==> config.mk <==
export PLATFORM = ihp-sg13g2
export DESIGN_NAME = range_frame_tx_flat
export DESIGN_NICKNAME = d
export VERILOG_FILES = /design/src/rtl/range_frame_tx_if.sv /design/src/rtl/range_frame_tx.sv /design/src/flat_wrapper.sv
export SDC_FILE = /design/constraint.sdc
export NUM_CORES = 1
export LEC_CHECK = 0
export ABC_AREA = 1
export BUFFER_PORTS_ARGS = -buffer_cell sg13g2_buf_2
export CORE_AREA = 18 18 102 105
export CTS_BUF_LIST = sg13g2_buf_2
export DETAILED_ROUTE_END_ITERATION = 16
export DIE_AREA = 0 0 120 123
export PLACE_DENSITY = 0.84
export SKIP_CTS_REPAIR_TIMING = 1
export SLEW_MARGIN = 40
export SYNTH_ARGS = -nofsm -noshare
export SYNTH_HDL_FRONTEND = slang
export SYNTH_SLANG_ARGS = --single-unit
==> constraint.sdc <==
create_clock -name clock -period 1.9 [get_ports clock]
set_input_delay 0.095 -clock clock [delete_from_list [all_inputs] [get_ports clock]]
set_output_delay 0.095 -clock clock [all_outputs]
set_load 0.01 [all_outputs]
==> src/rtl/range_frame_tx_if.sv <==
// Handshake and line signals of the range-frame UART transmitter.
// master: the frame source (drives bcd_in/start); slave: the transmitter.
interface range_frame_tx_if;
  logic [15:0] bcd_in;
  logic        start;
  logic        ready;
  logic        tx;
  logic        frame_done;

  modport master (
    output bcd_in,
    output start,
    input  ready,
    input  tx,
    input  frame_done
  );

  modport slave (
    input  bcd_in,
    input  start,
    output ready,
    output tx,
    output frame_done
  );
endinterface

==> src/rtl/range_frame_tx.sv <==
// range_frame_tx: serialises a 3-digit BCD range as 'R' + three ASCII digits
// (+ CR when RANGE_FRAME_CR_EN is defined) onto an 8N1 UART line.
// Optional feature macro: RANGE_FRAME_CR_EN (appends 8'h0D, 5-byte frame).
module range_frame_tx #(
  parameter int unsigned CLK_HZ = 50_000_000,
  parameter int unsigned BAUD   = 9600
) (
  input  logic           clock,
  input  logic           reset_n,
  range_frame_tx_if.slave bus
);

  localparam int unsigned CLKS_PER_BIT = CLK_HZ / BAUD;
  localparam int unsigned CNT_W        = (CLKS_PER_BIT > 1) ? $clog2(CLKS_PER_BIT) : 1;
  localparam int unsigned IDX_W        = 3;
`ifdef RANGE_FRAME_CR_EN
  localparam int unsigned NUM_BYTES    = 5;
`else
  localparam int unsigned NUM_BYTES    = 4;
`endif
  localparam logic [CNT_W-1:0] BAUD_LAST = CNT_W'(CLKS_PER_BIT - 1);
  localparam logic [IDX_W-1:0] BYTE_LAST = IDX_W'(NUM_BYTES - 1);
  localparam logic [7:0]       CHAR_R    = 8'h52;
  localparam logic [7:0]       CHAR_0    = 8'h30;
`ifdef RANGE_FRAME_CR_EN
  localparam logic [7:0]       CHAR_CR   = 8'h0D;
`endif

  typedef enum logic [1:0] {
    ST_IDLE,
    ST_START,
    ST_DATA,
    ST_STOP
  } state_t;

  state_t           state_q, state_d;
  logic [CNT_W-1:0] baud_q, baud_d;
  logic [2:0]       bit_q, bit_d;
  logic [IDX_W-1:0] byte_q, byte_d;
  logic [7:0]       shift_q, shift_d;
  logic [11:0]      digits_q, digits_d;
  logic             tx_q, tx_d;
  logic             ready_q, ready_d;
  logic             done_q, done_d;

  // Upper nibble of bcd_in carries no digit.
  logic unused_hi;
  assign unused_hi = ^bus.bcd_in[15:12];

  // Non-decimal nibbles are shown as '9'.
  function automatic logic [3:0] clamp_digit(input logic [3:0] n);
    return (n > 4'd9) ? 4'd9 : n;
  endfunction

  // Character at position idx of the frame, from the captured digits.
  function automatic logic [7:0] frame_byte(input logic [IDX_W-1:0] idx,
                                            input logic [11:0] dig);
    logic [7:0] b;
    case (idx)
      3'd0:    b = CHAR_R;
      3'd1:    b = CHAR_0 + {4'h0, dig[11:8]};
      3'd2:    b = CHAR_0 + {4'h0, dig[7:4]};
      3'd3:    b = CHAR_0 + {4'h0, dig[3:0]};
`ifdef RANGE_FRAME_CR_EN
      3'd4:    b = CHAR_CR;
`endif
      default: b = CHAR_R;
    endcase
    return b;
  endfunction

  // State and datapath registers; synchronous active-low reset aborts any frame.
  always_ff @(posedge clock) begin
    if (!reset_n) begin
      state_q  <= ST_IDLE;
      baud_q   <= '0;
      bit_q    <= '0;
      byte_q   <= '0;
      shift_q  <= '0;
      digits_q <= '0;
      tx_q     <= 1'b1;
      ready_q  <= 1'b1;
      done_q   <= 1'b0;
    end else begin
      state_q  <= state_d;
      baud_q   <= baud_d;
      bit_q    <= bit_d;
      byte_q   <= byte_d;
      shift_q  <= shift_d;
      digits_q <= digits_d;
      tx_q     <= tx_d;
      ready_q  <= ready_d;
      done_q   <= done_d;
    end
  end

  // Next-state logic; tx_d is the line level for the cycle after this edge.
  always_comb begin
    state_d  = state_q;
    baud_d   = baud_q;
    bit_d    = bit_q;
    byte_d   = byte_q;
    shift_d  = shift_q;
    digits_d = digits_q;
    tx_d     = tx_q;
    ready_d  = ready_q;
    done_d   = 1'b0;

    case (state_q)
      ST_IDLE: begin
        tx_d    = 1'b1;
        ready_d = 1'b1;
        if (bus.start && ready_q) begin
          digits_d = {clamp_digit(bus.bcd_in[11:8]),
                      clamp_digit(bus.bcd_in[7:4]),
                      clamp_digit(bus.bcd_in[3:0])};
          shift_d  = CHAR_R;
          byte_d   = '0;
          baud_d   = '0;
          state_d  = ST_START;
          tx_d     = 1'b0;
          ready_d  = 1'b0;
        end
      end

      ST_START: begin
        if (baud_q == BAUD_LAST) begin
          baud_d  = '0;
          bit_d   = '0;
          state_d = ST_DATA;
          tx_d    = shift_q[0];
        end else begin
          baud_d  = baud_q + CNT_W'(1);
        end
      end

      ST_DATA: begin
        if (baud_q == BAUD_LAST) begin
          baud_d = '0;
          if (bit_q == 3'd7) begin
            state_d = ST_STOP;
            tx_d    = 1'b1;
          end else begin
            bit_d   = bit_q + 3'd1;
            shift_d = shift_q >> 1;
            tx_d    = shift_q[1];
          end
        end else begin
          baud_d = baud_q + CNT_W'(1);
        end
      end

      ST_STOP: begin
        if (baud_q == BAUD_LAST) begin
          baud_d = '0;
          if (byte_q == BYTE_LAST) begin
            state_d = ST_IDLE;
            tx_d    = 1'b1;
            ready_d = 1'b1;
            done_d  = 1'b1;
          end else begin
            byte_d  = byte_q + IDX_W'(1);
            shift_d = frame_byte(byte_q + IDX_W'(1), digits_q);
            state_d = ST_START;
            tx_d    = 1'b0;
          end
        end else begin
          baud_d = baud_q + CNT_W'(1);
        end
      end

      default: begin
        state_d = ST_IDLE;
        tx_d    = 1'b1;
        ready_d = 1'b1;
      end
    endcase
  end

  assign bus.tx         = tx_q;
  assign bus.ready      = ready_q;
  assign bus.frame_done = done_q;

endmodule
==> src/flat_wrapper.sv <==
// flat-port wrapper written by rule: the top's interface ports become plain ports
module range_frame_tx_flat 
#(
  parameter int unsigned CLK_HZ = 50_000_000,
  parameter int unsigned BAUD   = 9600
)
  (clock, reset_n, bus_bcd_in, bus_start, bus_ready, bus_tx, bus_frame_done);
  range_frame_tx_if bus_i ();
  input  logic clock;
  input  logic reset_n;
  input wire logic [$bits(bus_i.bcd_in)-1:0] bus_bcd_in;
  input wire logic [$bits(bus_i.start)-1:0] bus_start;
  output wire logic [$bits(bus_i.ready)-1:0] bus_ready;
  output wire logic [$bits(bus_i.tx)-1:0] bus_tx;
  output wire logic [$bits(bus_i.frame_done)-1:0] bus_frame_done;
  assign bus_i.bcd_in = bus_bcd_in;
  assign bus_i.start = bus_start;
  assign bus_ready = bus_i.ready;
  assign bus_tx = bus_i.tx;
  assign bus_frame_done = bus_i.frame_done;
  range_frame_tx #(.CLK_HZ(CLK_HZ), .BAUD(BAUD)) u_core (.clock(clock), .reset_n(reset_n), .bus(bus_i));
endmodule
==> flow_summary_export.csv, run 1 <==
group,metric,value,unit
outcome,outcome,"complete, no violations",
yosys,synth.top_cells.by_area,"dfrbpq_1, nor2_1, a21oi_1",
detailed_routing,postRouteAntennaNets,0,
sta,slew_violations,0,
worst_hold_path,hold_end,"u_core.digits_q[0]",
sta,slew_headroom,0.8799,
yosys,synth-seq-cells,43,
layout,fillCellCount,391,
worst_setup_path,worst-r2r-setup-slack,0.41,ns
clock_network,cts_sinks,43,
place,place_congestion,0.4910,
yosys,post-synth-top-count-cell,"nor2_1",
detailed_routing,dr.pass1.iters,4,
yosys,yosysTopAreaCellShare,0.5184,
global_route,grt_util_all_layers,0.06258,
worst_setup_path,crit_type,"reg2reg",
sta,drv_fanout,0,
global_route,grt_pass1_wl,10.70,mm
floorplanning,die_h,123,um
power_and_ir_drop,power_frac_seq,0.633,
worst_setup_path,rr_worst_depth,8,
floorplanning,die_area,14760,um^2
floorplanning,core_area,6946,um^2
detailed_routing,wl,6.466,mm
worst_setup_path,required,2.02,ns
sta,hold_viol_final,0,
detailed_routing,post_drt_wl_per_cell,18.37,um
layout,area_growth,13.93,%
floorplanning,tap_cells,0,
global_route,grt_max_degree,9,
detailed_routing,num_vias,1922,
yosys,postSynthCellCount,276,
clock_network,clk_pin_slew,0.07,ns
worst_setup_path,r2r_start,"u_core.baud_q[0]",
yosys,synth_area,4064,um^2
job,cap_violations,0,
layout,drive_above_1_share,0.1108,
power_and_ir_drop,power_density,502.0,nW/um^2
global_route,grt_pass1_vias,1932,
detailed_routing,drt_drc_violations_left,0,
global_route,grt.overflow.total,0,
power_and_ir_drop,p_int,0.001695,W
yosys,synthTopCellsByCount,"nor2_1, dfrbpq_1, inv_1",
worst_setup_path,critPathArrivalTime,1.60,ns
worst_setup_path,crit_path_max_fanout,4,
sta,max_freq,0.6729,GHz
floorplanning,num_io_pins,22,
layout,postLayoutCellArea,4630,um^2
sta,min_period,1.486,ns
layout,utilization,0.6667,
worst_hold_path,hp-start,"bus_bcd_in[3]",
yosys,yosys.area.top_type,"dfrbpq_1",
place,dp_hpwl,5.075,mm
worst_hold_path,hold_path_class,"in2reg",
yosys,syn_area_per_cell,14.73,um^2
worst_setup_path,endpoint_kind,"register",
layout,diodes,0,
floorplanning,die_width,120,um
clock_network,cts-root-buf,"buf_2",
power_and_ir_drop,leakage,154.4,nW
detailed_routing,drtIter0Drc,154,
sta,fin_crit_sh,0.7822,
floorplanning,start_util,0.5852,
place,post_dp_cell_area,4521,um^2
power_and_ir_drop,clkPwrFrac,0.128,
clock_network,clock_latency,0.25,ns
power_and_ir_drop,netSwitchingFraction,0.2708,
clock_network,clk_path_buf_depth,2,
power_and_ir_drop,comb_power_share,0.239,
detailed_routing,avgViaCountPerCell,5.460,
layout,num-nets-final,368,
yosys,yosysWarnings,1,
floorplanning,num_rows,22,
yosys,yosysUniqueCellTypes,26,
clock_network,cts_tree,"done",
sta,final.setup.tns,0,ns
place,port_buffers,17,
sta,setup-violations-final,0,
worst_hold_path,min_path_cells,3,
clock_network,numCtsBuffers,9,
worst_setup_path,reg2reg_to,"u_core.baud_q[9]",
power_and_ir_drop,ir_drop,0.002984,V
sta,rsz0062_at_grt,"no",
yosys,synth_seq_area_share,0.5184,
power_and_ir_drop,switching_power,0.0006296,W
sta,clock_skew,0.007965,ns
yosys,ys.flop_type,"dfrbpq_1",
global_route,antenna_found_initial,0,
clock_network,ctsHtreeMaxLevel,3,
sta,worstMarginPinSlew,0.3010,ns
worst_setup_path,worstSetupStartpointType,"register",
[flip-flops by register name (all words and copies together), names as in the netlist]
register and cells:
u_core.baud_q 13, u_core.bit_q 3, u_core.bus.tx 1, u_core.state_q 2
u_core.byte_q 3, u_core.digits_q 12, u_core.bus.frame_done 1, u_core.shift_q 7
u_core.bus.ready 1
[worst max path at each step]
| stage | slack [ns] | cells after the start | end | startpoint |
|---|---|---|---|---|
| after floorplan | 0.71 | 11 | u_core.shift_q[2] | u_core.baud_q[0] |
| after global placement | 0.49 | 11 | u_core.shift_q[3] | u_core.baud_q[0] |
| after detailed placement | 0.44 | 8 | u_core.baud_q[9] | u_core.baud_q[1] |
| after CTS | 0.41 | 8 | u_core.baud_q[9] | u_core.baud_q[1] |
| after global routing | 0.25 | 11 | u_core.shift_q[2] | u_core.baud_q[1] |
| final | 0.41 | 8 | u_core.baud_q[9] | u_core.baud_q[0] |
[power by group through the flow]
stage / combinational [W] / sequential, W / clock [W]
after global placement: 0.000533 / 0.00149 / 0
final: 0.000556 / 0.00147 / 0.000297
after CTS: 0.000551 / 0.00147 / 0.000308
after floorplan: 0.000446 / 0.00148 / 0
after detailed placement: 0.000547 / 0.00150 / 0
after global routing: 0.000619 / 0.00148 / 0.000342
[layer usage]
metal   vias up  part of all wire  wire length, um  global-route usage
Metal1     1059                 -                -                   -
Metal2      840              0.55             3526              0.1603
Metal3       23              0.44             2814             0.09639
Metal4        0             0.019              125                   0
Metal5        -                 0                0                   0
[through the flow]
step	power (W)	worst slack [ns]	hold WS [ns]	cells
floorplan	0.001927	0.7066	0.2019	318
detailed placement	0.002043	0.4422	0.2816	338
global placement	0.002025	0.4885	0.2798	338
CTS	0.002330	0.4084	0.009585	352
global route	0.002441	0.2535	0.002001	352
finish	0.002325	0.4139	0.01254	352
[kinds of logic (layout without fill, tap and decap cells)]
group                     Yosys count  after routing  share of synthesized area
and+or+nand+nor                   133            133                     0.2715
other                               1             43                   0.001786
xor gates and xnor gates            1              1                   0.003572
buffers and inverters              38             72                    0.06072
AOI/OAI and AO/OA                  60             60                     0.1441
DFF                                43             43                     0.5184
[cell type report]
| class | count | area (um^2) | area share |
|---|---|---|---|
| multi-input combinational | 194 | 1704 | 0.3679 |
| timing repair buffer | 27 | 228.6 | 0.04937 |
| inverter | 31 | 170.6 | 0.03683 |
| tie | 43 | 312.1 | 0.06740 |
| sequential | 43 | 2107 | 0.4549 |
| clock inverter | 5 | 27.22 | 0.005878 |
| clock buffer | 9 | 81.65 | 0.01763 |
[cells in the final DEF, fill, tap and decap left out]
cell / n
nand4_1: 2
a21oi_2: 1
and3_1: 1
buf_2: 27
inv_1: 35
a21oi_1: 25
nor2b_1: 3
nand2b_1: 3
o21ai_1: 19
nand2_1: 20
buf_1: 9
dfrbpq_1: 43
inv_2: 1
xnor2_1: 1
tiehi: 43
nor3_1: 23
nand3_1: 18
a22oi_1: 12
nor2_1: 51
a21o_1: 1
a221oi_1: 2
nor2_2: 6
nand2_2: 4
and2_1: 2
[critical path: stages, from the launching register on]
cell      delay (ns)
dfrbpq_1        0.23
nand2_2         0.08
nor3_1          0.20
nand4_1         0.26
nor2_1          0.20
inv_1           0.08
nor3_1          0.14
a21oi_1         0.07
nor3_1          0.09
Note: power is estimated with default switching activity, not from simulation.
==> run 2: changes to the inputs <==
--- a/config.mk
+++ b/config.mk
@@ -7,11 +7,11 @@
 export LEC_CHECK = 0
 export ABC_AREA = 1
 export BUFFER_PORTS_ARGS = -buffer_cell sg13g2_buf_2
-export CORE_AREA = 18 18 102 105
+export CORE_AREA = 18 18 106 109
 export CTS_BUF_LIST = sg13g2_buf_2
 export DETAILED_ROUTE_END_ITERATION = 16
-export DIE_AREA = 0 0 120 123
-export PLACE_DENSITY = 0.84
+export DIE_AREA = 0 0 124 127
+export PLACE_DENSITY = 0.81
 export SKIP_CTS_REPAIR_TIMING = 1
 export SLEW_MARGIN = 40
 export SYNTH_ARGS = -nofsm -noshare
==> constraint.sdc (replaced) <==
create_clock -name clock -period 1.3 [get_ports clock]
set_input_delay 0.065 -clock clock [delete_from_list [all_inputs] [get_ports clock]]
set_output_delay 0.065 -clock clock [all_outputs]
set_load 0.01 [all_outputs]
==> run 2 against run 1 <==
Hold slack worse by 0.0083 ns. Power is 53% higher. Routed wire length is 6.9% higher.
==> flow_summary_export.csv, run 2 (same netlist as run 1, synthesis figures left out) <==
group,metric,value,unit
outcome,outcome,"complete, no violations",
clock_network,clk_path_buf_depth,2,
layout,num-nets-final,397,
power_and_ir_drop,leakage,185.0,nW
floorplanning,tap_cells,0,
layout,layout_common_cells,"nor2_1, tiehi, dfrbpq_1",
layout,area_growth,22.86,%
worst_hold_path,hold_path_class,"in2reg",
sta,fin_ws,0.01161,ns
place,place_congestion,0.4911,
layout,regMostFlops,"u_core.baud_q",
worst_setup_path,crit_path_max_fanout,4,
worst_setup_path,worstSetupStartpointType,"register",
layout,largest_registers,"u_core.baud_q (13), u_core.digits_q (12), u_core.shift_q (7)",
sta,hold_viol_final,0,
detailed_routing,drtIter0Drc,99,
sta,fin_crit_sh,0.9911,
detailed_routing,wl,6.914,mm
clock_network,cts_sinks,43,
sta,drv_fanout,0,
global_route,grt_max_degree,9,
detailed_routing,post_drt_wl_per_cell,18.15,um
layout,utilization,0.6574,
global_route,grt_pass1_wl,10.93,mm
power_and_ir_drop,power_density,714.0,nW/um^2
place,port_buffers,17,
power_and_ir_drop,ir_drop,0.004062,V
floorplanning,num_io_pins,22,
global_route,grt.overflow.total,0,
sta,clock_skew,0.01052,ns
sta,final.setup.tns,0,ns
detailed_routing,dr.pass1.iters,4,
place,dp.cells,350,
floorplanning,die_width,124,um
place,dp_hpwl,5.194,mm
floorplanning,die_area,15750,um^2
detailed_routing,postRouteAntennaNets,0,
job,cap_violations,0,
layout,final_cells,381,
floorplanning,die_h,127,um
sta,worstMarginPinSlew,0.2324,ns
detailed_routing,num_vias,2062,
sta,slew_headroom,0.9073,
layout,drive_above_1_share,0.1549,
detailed_routing,avgViaCountPerCell,5.412,
sta,max_freq,0.7762,GHz
detailed_routing,drt_drc_violations_left,0,
clock_network,clk_pin_slew,0.07,ns
sta,slew_violations,0,
sta,setup-violations-final,0,
clock_network,clock_latency,0.26,ns
global_route,grt_pass1_vias,2003,
floorplanning,num_rows,23,
clock_network,numCtsBuffers,9,
clock_network,cts-root-buf,"buf_2",
layout,largest_register_ffs,13,
sta,rsz0062_at_grt,"yes",
layout,final_common_cell,"nor2_1",
worst_setup_path,critPathArrivalTime,1.42,ns
power_and_ir_drop,finalPower,0.003565,W
global_route,antenna_found_initial,0,
floorplanning,core_area,7595,um^2
clock_network,cts_tree,"done",
floorplanning,start_util,0.5351,
clock_network,ctsHtreeMaxLevel,3,
layout,diodes,0,
global_route,grt_util_all_layers,0.06078,
worst_setup_path,required,1.43,ns
sta,min_period,1.288,ns
worst_setup_path,crit_type,"reg2reg",
place,pre_cts_ws,-0.03456,ns
worst_setup_path,endpoint_kind,"register",
-- run 2: cell types whose count changed in the layout (fill, tap and decap cells not counted), moves of 5 or more --
cell           previous run  this run
nor3_2                    0         5
nor3_1                   23        18
buf_1                     9        25
dlygate4sd3_1             0         8
-- run 2: cell type report --
cell class / count / area (um^2)
clock buffers: 9 / 81.65
clock inverters: 5 / 27.22
fillers: 379 / 2602
inverters: 31 / 176.0
multi-input cells: 194 / 1760
flip-flops and latches: 43 / 2110
tie cells: 43 / 312.1
repair buffers: 56 / 526.2
-- run 2: worst max-delay path, stage by stage, from the launching register on --
cell      delay, ns
dfrbpq_2       0.21
nand2_2        0.06
buf_2          0.09
inv_2          0.04
nand2_2        0.05
nor2_2         0.06
nand4_1        0.10
buf_2          0.12
a21oi_2        0.11
nand2_2        0.08
buf_1          0.09
inv_2          0.06
nor2_1         0.04
nor3_1         0.07
-- run 2: routing by layer --
layer | up-vias | GRT usage | wire length, um
Metal2 | 884 | 0.1610 | 3880
Metal5 | - | 0 | 0
Metal3 | 51 | 0.09188 | 2849
Metal4 | 0 | 0 | 184
Metal1 | 1127 | - | -
-- run 2: path summary, 6_finish.rpt --
kind / cells after the start / startpoint / slack (ns) / to
hold reg to reg: 2 / u_core.shift_q[3] / 0.31 / u_core.shift_q[3]
setup / recovery: 13 / u_core.baud_q[1] / 0.01 / u_core.shift_q[6]
hold / removal: 3 / bus_bcd_in[11] / 0.004 / u_core.digits_q[8]
setup reg to reg: 13 / u_core.baud_q[1] / 0.01 / u_core.shift_q[6]
-- run 2: power by group --
group	switching (W)	internal [W]
Sequential	0.0000889	0.00206
Clock	0.000292	0.000148
Combinational	0.000600	0.000375
Total	0.000980	0.00258
-- run 2: metrics by stage --
step           cell area [um^2]  hold WS (ns)
6_report                   4993      0.004221
3_5_place_dp               4612        0.2578
3_3_place_gp               4612        0.2480
2_1_floorplan              4369        0.1719
4_1_cts                    4721      -0.01592
5_1_grt                    4993    -0.0009691
